## config.mk

```make
export PLATFORM = ihp-sg13g2
export DESIGN_NAME = pc_branch_ctrl_flat
export DESIGN_NICKNAME = d
export VERILOG_FILES = /design/src/rtl/pc_branch_ctrl_if.sv /design/src/rtl/pc_branch_ctrl.sv /design/src/flat_wrapper.sv
export SDC_FILE = /design/constraint.sdc
export NUM_CORES = 1
export LEC_CHECK = 0
export BUFFER_PORTS_ARGS = -buffer_cell sg13g2_buf_2
export CORE_MARGIN = 22
export CORE_UTILIZATION = 55
export CTS_CLUSTER_DIAMETER = 120
export DETAILED_ROUTE_END_ITERATION = 8
export PLACE_DENSITY = 0.78
export SYNTH_ARGS = -nofsm -noshare
export SYNTH_HDL_FRONTEND = slang
export SYNTH_SLANG_ARGS = --single-unit
```

## constraint.sdc

```tcl
create_clock -name clk -period 1.4 [get_ports clk]
set_clock_uncertainty 0.05 [all_clocks]
set_input_delay 0.14 -clock clk [delete_from_list [all_inputs] [get_ports clk]]
set_output_delay 0.14 -clock clk [all_outputs]
set_load 0.01 [all_outputs]
```

## src/rtl/pc_branch_ctrl_if.sv

```systemverilog
// Fetch-redirect bundle between the EX/jump logic (master) and the PC stage (slave).
// Carries redirect requests in and the fetch PC, flush and statistics out.
interface pc_branch_ctrl_if #(
    parameter int unsigned PC_W  = 32,
    parameter int unsigned CNT_W = 16
);
    logic             stall;
    logic             jump;
    logic             jump_cond_true;
    logic [PC_W-1:0]  jump_target;
    logic [PC_W-1:0]  pc;
    logic             flush;
    logic             redirect_taken;
    logic             misalign;
    logic [CNT_W-1:0] taken_cnt;

    modport master (
        output stall, jump, jump_cond_true, jump_target,
        input  pc, flush, redirect_taken, misalign, taken_cnt
    );

    modport slave (
        input  stall, jump, jump_cond_true, jump_target,
        output pc, flush, redirect_taken, misalign, taken_cnt
    );
endinterface

```

## src/rtl/pc_branch_ctrl.sv

```systemverilog
// Program-counter and redirect stage: owns the fetch PC, turns jump requests into
// PC loads with a fixed-length wrong-path flush, and counts accepted redirects.
module pc_branch_ctrl #(
    parameter int unsigned      PC_W         = 32,
    parameter logic [PC_W-1:0]  RESET_PC     = '0,
    parameter int unsigned      INSTR_BYTES  = 4,
    parameter int unsigned      FLUSH_CYCLES = 2,
    parameter int unsigned      CNT_W        = 16
) (
    input logic              clk,
    input logic              rst_n,
    pc_branch_ctrl_if.slave  bus
);

    localparam logic [PC_W-1:0] LOW_MASK   = PC_W'(INSTR_BYTES - 1);
    localparam logic [PC_W-1:0] PC_INC     = PC_W'(INSTR_BYTES);
    localparam logic [3:0]      FLUSH_LAST = 4'(FLUSH_CYCLES - 1);

    typedef enum logic [1:0] {
        ST_RUN   = 2'd0,
        ST_HOLD  = 2'd1,
        ST_FLUSH = 2'd2
    } state_e;

    state_e           state_q, state_d;
    logic [PC_W-1:0]  pc_q, pc_d;
    logic [PC_W-1:0]  pend_tgt_q, pend_tgt_d;
    logic             pend_mis_q, pend_mis_d;
    logic             flush_q, flush_d;
    logic             redir_q, redir_d;
    logic             mis_q, mis_d;
    logic [3:0]       cnt_q, cnt_d;
    logic [CNT_W-1:0] taken_q, taken_d;

    logic             req;
    logic [PC_W-1:0]  req_tgt;
    logic             req_mis;
    logic             accept;
    logic [PC_W-1:0]  acc_tgt;
    logic             acc_mis;
    logic [PC_W-1:0]  pc_next_seq;

    assign req = bus.jump | bus.jump_cond_true;

    // Target bits are gated by req so an undriven target bus never reaches state.
    assign req_tgt = req ? (bus.jump_target & ~LOW_MASK) : '0;
    assign req_mis = req & (|(bus.jump_target & LOW_MASK));

    assign pc_next_seq = pc_q + PC_INC;

    always_comb begin
        // NOTE: every signal driven here gets a default first, so no path can infer a latch.
        state_d    = state_q;
        pc_d       = pc_q;
        pend_tgt_d = pend_tgt_q;
        pend_mis_d = pend_mis_q;
        flush_d    = flush_q;
        cnt_d      = cnt_q;
        accept     = 1'b0;
        acc_tgt    = req_tgt;
        acc_mis    = req_mis;

        unique case (state_q)
            ST_RUN: begin
                if (req) begin
                    if (bus.stall) begin
                        pend_tgt_d = req_tgt;
                        pend_mis_d = req_mis;
                        state_d    = ST_HOLD;
                    end else begin
                        accept = 1'b1;
                    end
                end else if (!bus.stall) begin
                    pc_d = pc_next_seq;
                end
            end

            ST_HOLD: begin
                // The first latched target wins; new requests are ignored here.
                if (!bus.stall) begin
                    accept  = 1'b1;
                    acc_tgt = pend_tgt_q;
                    acc_mis = pend_mis_q;
                end
            end

            ST_FLUSH: begin
                if (!bus.stall) begin
                    pc_d = pc_next_seq;
                    if (cnt_q == 4'd0) begin
                        flush_d = 1'b0;
                        state_d = ST_RUN;
                    end else begin
                        cnt_d = cnt_q - 4'd1;
                    end
                end
            end

            default: begin
                flush_d = 1'b0;
                state_d = ST_RUN;
            end
        endcase

        if (accept) begin
            pc_d    = acc_tgt;
            flush_d = 1'b1;
            cnt_d   = FLUSH_LAST;
            state_d = ST_FLUSH;
        end

        redir_d = accept;
        mis_d   = accept & acc_mis;

        // Saturating count: an all-ones counter simply stops.
        if (accept && (taken_q != '1)) begin
            taken_d = taken_q + CNT_W'(1);
        end else begin
            taken_d = taken_q;
        end
    end

    // NOTE: state registers use non-blocking assignments so every flop samples pre-edge values.
    always_ff @(posedge clk or negedge rst_n) begin
        if (!rst_n) begin
            state_q    <= ST_RUN;
            pc_q       <= RESET_PC;
            pend_tgt_q <= '0;
            pend_mis_q <= 1'b0;
            flush_q    <= 1'b0;
            redir_q    <= 1'b0;
            mis_q      <= 1'b0;
            cnt_q      <= 4'd0;
            taken_q    <= '0;
        end else begin
            state_q    <= state_d;
            pc_q       <= pc_d;
            pend_tgt_q <= pend_tgt_d;
            pend_mis_q <= pend_mis_d;
            flush_q    <= flush_d;
            redir_q    <= redir_d;
            mis_q      <= mis_d;
            cnt_q      <= cnt_d;
            taken_q    <= taken_d;
        end
    end

    assign bus.pc             = pc_q;
    assign bus.flush          = flush_q;
    assign bus.redirect_taken = redir_q;
    assign bus.misalign       = mis_q;
    assign bus.taken_cnt      = taken_q;

endmodule

```

## src/flat_wrapper.sv

```systemverilog
// flat-port wrapper written by rule: the top's interface ports become plain ports
module pc_branch_ctrl_flat 
#(
    parameter int unsigned      PC_W         = 32,
    parameter logic [PC_W-1:0]  RESET_PC     = '0,
    parameter int unsigned      INSTR_BYTES  = 4,
    parameter int unsigned      FLUSH_CYCLES = 2,
    parameter int unsigned      CNT_W        = 16
)
  (clk, rst_n, bus_stall, bus_jump, bus_jump_cond_true, bus_jump_target, bus_pc, bus_flush, bus_redirect_taken, bus_misalign, bus_taken_cnt);
  pc_branch_ctrl_if #(.PC_W(PC_W), .CNT_W(CNT_W)) bus_i ();
  input logic clk;
  input logic rst_n;
  input wire logic [$bits(bus_i.stall)-1:0] bus_stall;
  input wire logic [$bits(bus_i.jump)-1:0] bus_jump;
  input wire logic [$bits(bus_i.jump_cond_true)-1:0] bus_jump_cond_true;
  input wire logic [$bits(bus_i.jump_target)-1:0] bus_jump_target;
  output wire logic [$bits(bus_i.pc)-1:0] bus_pc;
  output wire logic [$bits(bus_i.flush)-1:0] bus_flush;
  output wire logic [$bits(bus_i.redirect_taken)-1:0] bus_redirect_taken;
  output wire logic [$bits(bus_i.misalign)-1:0] bus_misalign;
  output wire logic [$bits(bus_i.taken_cnt)-1:0] bus_taken_cnt;
  assign bus_i.stall = bus_stall;
  assign bus_i.jump = bus_jump;
  assign bus_i.jump_cond_true = bus_jump_cond_true;
  assign bus_i.jump_target = bus_jump_target;
  assign bus_pc = bus_i.pc;
  assign bus_flush = bus_i.flush;
  assign bus_redirect_taken = bus_i.redirect_taken;
  assign bus_misalign = bus_i.misalign;
  assign bus_taken_cnt = bus_i.taken_cnt;
  pc_branch_ctrl #(.PC_W(PC_W), .RESET_PC(RESET_PC), .INSTR_BYTES(INSTR_BYTES), .FLUSH_CYCLES(FLUSH_CYCLES), .CNT_W(CNT_W)) u_core (.clk(clk), .rst_n(rst_n), .bus(bus_i));
endmodule
```

* Word-level counts from Yosys, hierarchy flattened
Index checks and enable logic that the tools add are counted.
W data, S select, Z words.
** Word-level totals
- Memories :: 0
- Input port bits :: 37
- Flip-flop bits (word level) :: 90
- Word-level logic and storage cells :: 65
- ROM bits :: 0
- Bits in writable memories :: 0
- Latch bits :: 0
** Operators by class
- $mul :: 0
- Mux-type cells :: 26
- Eq/ne operators :: 12
- Add/subtract/negate cells :: 3
- Order comparisons :: 0
- Reduce and logical (&&, ||, !) cells :: 12
- Bitwise logic cells :: 3
- Shift-type cells :: 0
- Divide/modulo/power cells :: 0
** Operator list (count)
- $mux W32 :: 6
- $pmux W32 S2 :: 1
- $add A32 B3 Y32 const B :: 1
- $add A16 B1 Y16 const B :: 1
- $mux W4 :: 4
- $ne A16 B16 Y1 const B :: 1
- $mux W2 :: 5
- $ne A3 B2 Y1 const B :: 3
- $ne A2 B1 Y1 const B :: 4
- $mux W1 :: 7
- $ne A3 B1 Y1 const B :: 2
- $pmux W2 S3 :: 1
- $reduce_and A3 Y1 :: 2
- $reduce_and A5 Y1 :: 1
- $logic_not A4 Y1 :: 1
- $pmux W1 S2 :: 2
- $reduce_and A2 Y1 :: 2
- $reduce_or A2 Y1 :: 2
- $sub A4 B1 Y4 const B :: 1
- $reduce_bool A3 Y1 :: 1
- $and A1 B1 Y1 :: 2
- $eq A2 B1 Y1 const B :: 1
- $eq A2 B2 Y1 const B :: 1
- $logic_not A2 Y1 :: 1
- other kinds (3) :: 3

* Depth between registers and ports, before layout
- Depth after elaboration :: 5
- Depth in mapped cells :: 8
- Depth with buffers taken out :: 6

* Worst setup path after synthesis
OpenSTA, ideal clock, no wires.
- Kind :: register to register
- Start point :: reg u_core.taken_q[0], in the netlist u_core.bus.taken_cnt[0]
- End point :: reg u_core.taken_q[10], in the netlist u_core.bus.taken_cnt[10]
- Library setup time :: 123 ps
- Data arrival time :: 1089 ps
- Path buffers :: 0
- Cell stages (with the launch flop) :: 6
- Path slack :: 137 ps
- Cells stage by stage :: dfrbpq_1 -> and3_2 -> nand3_1 -> nor4_2 -> nand4_1 -> xnor2_1
** On the way
- Longest elaborated chain between the ends :: 2
- Elaborated cells on any way between the ends :: 3
** RTL lines
- from (decl) :: RTL line pc_branch_ctrl.sv:33 : logic [CNT_W-1:0] taken_q, taken_d;
- from (signal assigned) :: RTL line pc_branch_ctrl.sv:144 : taken_q <= taken_d;
- parallel branches: the longest is 2 deep, another holds $add A16 B1 Y16
Parallel ways; which one is timed is not known.
A chain may end at the register's enable or synchronous reset.

* Worst setup path after layout
- Start point :: reg u_core.pc_q[7], in the netlist u_core.bus.pc[7]
- End point :: reg u_core.pc_q[27], in the netlist u_core.bus.pc[27]
** On the way
- Longest elaborated chain between the ends :: 5
** RTL lines
- from (decl) :: RTL line pc_branch_ctrl.sv:26 : logic [PC_W-1:0] pc_q, pc_d;
- from (signal assigned) :: RTL line pc_branch_ctrl.sv:137 : pc_q <= pc_d;
- $add A32 B3 Y32 (*) :: RTL line pc_branch_ctrl.sv:49 : assign pc_next_seq = pc_q + PC_INC;
- $mux W32 (*) :: RTL line pc_branch_ctrl.sv:73, pc_branch_ctrl.sv:88
- $mux W32 :: RTL line pc_branch_ctrl.sv:65 : if (req) begin
- $pmux W32 S2 (*) :: RTL line pc_branch_ctrl.sv:63 : unique case (state_q)
- $mux W32 (*) :: RTL line pc_branch_ctrl.sv:105 : if (accept) begin
Mark *: on every way between the ends. The rest lies on a longest branch, timed or not. The select of a mux whose other input is x is not followed.

==> results.sh <==
export IMPL_switchingPower_mw=2.69
export IMPL_wl_metal3_microns=8840
export IMPL_cp_start_kind="register"
export IMPL_final_layout_size_suffix_gt1_share_pct=19.1
export IMPL_regArea_sq_um=4410
export IMPL_clock_sinks=90
export IMPL_layout_nets=745
export IMPL_syn_inst=508
export IMPL_worstMarginPinSlew_ns=0.288
export IMPL_rows=32
export IMPL_htreeDepth=4
export IMPL_grt_pass1_wl_microns=30800
export IMPL_maxCapViolations=0
export IMPL_ir_worst_vdd_mv=13.2
export IMPL_n_tap_cell=0
export IMPL_synth_net_count=545
export IMPL_yosysWarnings=1
export IMPL_clk_pin_slew_ns=0.04
export IMPL_power_leakage_nw=349
export IMPL_fillers=667
export IMPL_syn_area_per_cell_sq_um=17.0
export IMPL_die_w_microns=169
export IMPL_switching_share_pct=27.6
export IMPL_root_buffer="buf_4"
export IMPL_final_cell_mix="107 x buf_2, 90 x dfrbpq_1, 73 x buf_1"
export IMPL_power_internal_mw=7.04
export IMPL_holdWs_ns=0.0727
export IMPL_diodes=0
export IMPL_r2r_start="u_core.bus.pc[7]"
export IMPL_powerDensity_nw_per_um2=895
export IMPL_cts_buffers=17
export IMPL_ys_seq_area_share_pct=51.0
export IMPL_multi_input_area_sq_um=3820
export IMPL_wl_metal4_microns=743
export IMPL_fmax_mhz=765
export IMPL_critPathCaptureType="register"
export IMPL_gp_congestion=0.514
export IMPL_clockBufferDepth=2
export IMPL_metal2Wirelength_microns=10700
export IMPL_antenna_found_initial=0
export IMPL_hold_viol=0
export IMPL_num_io_pins=88
export IMPL_hold_class="in -> reg"
export IMPL_core_sq_um=15200
export IMPL_vias_per_cell=6.47
export IMPL_timing_final_crit_share_pct=93.4
export IMPL_crit_start="u_core.bus.pc[7]"
export IMPL_post_dp_hpwl_microns=14900
export IMPL_max_slew_margin_pct=88.5
export IMPL_design_die_area_sq_um=28700
export IMPL_setup_viol=0
export IMPL_dp_cells=641
export IMPL_synth_top_area_share_pct=51.0
export IMPL_worst_ep_required_time_ns=1.57
export IMPL_drtIter0Drc=373
export IMPL_power_frac_seq_pct=54.8
export IMPL_vias=4608
export IMPL_fin_crit_ns=1.31
export IMPL_crit_slowest_cell="dfrbpq_1"
export IMPL_yosys_area_top_type="dfrbpq_1"
export IMPL_grt_max_degree=17
export IMPL_clk_latency_ns=0.34
export IMPL_hp_start="bus_jump_target[0]"
export IMPL_topRoutingLayerUsed="Metal5"
export IMPL_pwr_share_comb_pct=29.4
export IMPL_final_common_cell="buf_2"
export IMPL_ys_seq_elements=90
export IMPL_drv_fanout=1
export IMPL_drt_total_wl_microns=20300
export IMPL_violations="max-fanout violations"
export IMPL_final_antenna_net_count=0
export IMPL_crit_path_max_incr_delay_ns=0.22
export IMPL_yosysUniqueCellTypes=33
export IMPL_worstPathCellList="nand4_1 > buf_2 > nor3_2 > buf_2 > buf_1 > nand4_1 > a21o_1 > a21o_1"
export IMPL_cts_tree="done"
export IMPL_post_route_drc_count=0
export IMPL_synth_area_leaders="dfrbpq_1 51%, mux2_1 6.5%, a21oi_1 4.6%"
export IMPL_status="finished, violations left"
export IMPL_grt_overflow_total=0
export IMPL_grtUsageTotal_pct=9.43
export IMPL_critical_path_arrival_ns=1.48
export IMPL_syn_area_sq_um=8650
export IMPL_crit_type="reg -> reg"
export IMPL_start_util_pct=57.1
export IMPL_numPortBuffers=87
export IMPL_firstDrtPassIters=5
export IMPL_wl_per_cell_microns=28.5
export IMPL_instances_no_fill=712
export IMPL_syn_to_final_growth_pct=25.7
export IMPL_drv_slew=0
export IMPL_clkPwrFrac_pct=15.8
export IMPL_critical_path_max_fanout=6
export IMPL_grt_pass1_vias=4526
export IMPL_die_height_microns=169
[final cells by class]
| type | instances | share of cell area (%) |
|---|---|---|
| clock buffers | 17 | 3.61 |
| flip-flops and latches | 90 | 40.6 |
| repair buffers | 216 | 19.3 |
| clock inverters | 6 | 0.301 |
| multi-input cells | 361 | 35.1 |
| inverters | 22 | 1.10 |
[layer usage]
| layer | vias to the layer above | GRT usage (%) |
|---|---|---|
| Metal1 | 2284 | - |
| Metal2 | 2164 | 24.5 |
| Metal3 | 157 | 14.4 |
| Metal4 | 3 | 0.0475 |
| Metal5 | - | 0 |
[critical path, delay by kind of cell, from the launching register on]
kind	cells	cell delay (ns)
buffers and inverters	3	0.32
DFF	1	0.22
AOI/OAI and AO/OA	2	0.27
and+or+nand+nor	3	0.32
[timing repair]
item | in CTS | in global routing
hold endpoints to repair | 33 | 0
setup buffers | 0 | 14
hold buffers | 34 | 0
setup endpoints to repair | 0 | 20
resized for setup | 0 | 1
[cells by family after synthesis]
kind of cell,count (synthesis),synth area share [%]
AND/OR/NAND/NOR,197,21.4
AO/OA/AOI/OAI,123,14.5
flip-flops,90,51.0
buffers and inverters,57,4.83
multiplexers,31,6.51
XOR/XNOR,10,1.68
[per-stage QoR]
step / util (%) / area (sq um) / setup WS [ns] / power [mW] / setup TNS [ns]
6_report: 71.7 / 10900 / 0.0921 / 9.73 / 0
3_5_place_dp: 64.5 / 9780 / 0.0393 / 8.10 / 0
5_1_grt: 71.7 / 10900 / -0.00700 / 10.2 / -0.0188
3_3_place_gp: 64.5 / 9780 / 0.0853 / 7.98 / 0
4_1_cts: 71.0 / 10800 / 0.0312 / 9.70 / 0
2_1_floorplan: - / 8650 / 0.137 / 6.89 / 0
[power by group through the flow]
stage          registers [mW]  clock network, mW  logic, mW
4_1_cts                  5.32               1.56       2.83
5_1_grt                  5.41               1.64       3.13
3_5_place_dp             5.35                  0       2.75
6_report                 5.33               1.54       2.86
3_3_place_gp             5.31                  0       2.67
2_1_floorplan            5.37                  0       1.51
[cells in the mapped netlist (all sizes together)]
master,number
nand3,31
or3,4
nor3,11
nand4,15
buf,35
nand3b,3
nor4,12
nand2b,19
xnor2,7
inv,22
nand2,32
a21o,17
nor2b,11
and4,4
or2,14
a221oi,8
and2,8
o21ai,34
dfrbpq,90
a21oi,44
mux2,31
and3,3
xor2,3
nor2,30
a22oi,20
[worst paths after layout]
check / end / slack [ns] / cells past startpoint
max: u_core.bus.pc[27] / 0.09 / 8
min: u_core.bus.misalign / 0.07 / 5
max reg2reg: u_core.bus.pc[27] / 0.09 / 8
min reg2reg: u_core.pend_tgt_q[0] / 0.23 / 1
max in group asynchronous: u_core.bus.pc[20] / 0.46 / 4
min in group asynchronous: u_core.pend_tgt_q[25] / 0.33 / 2
[flip-flops by register name, summed over array words and instances, names as in the netlist]
register                   count
u_core.pend_tgt_q             32
u_core.bus.flush               1
u_core.pend_mis_q              1
u_core.state_q                 2
u_core.bus.pc                 32
u_core.bus.misalign            1
u_core.cnt_q                   4
u_core.bus.redirect_taken      1
u_core.bus.taken_cnt          16
Power figures use the tool's default switching activity.
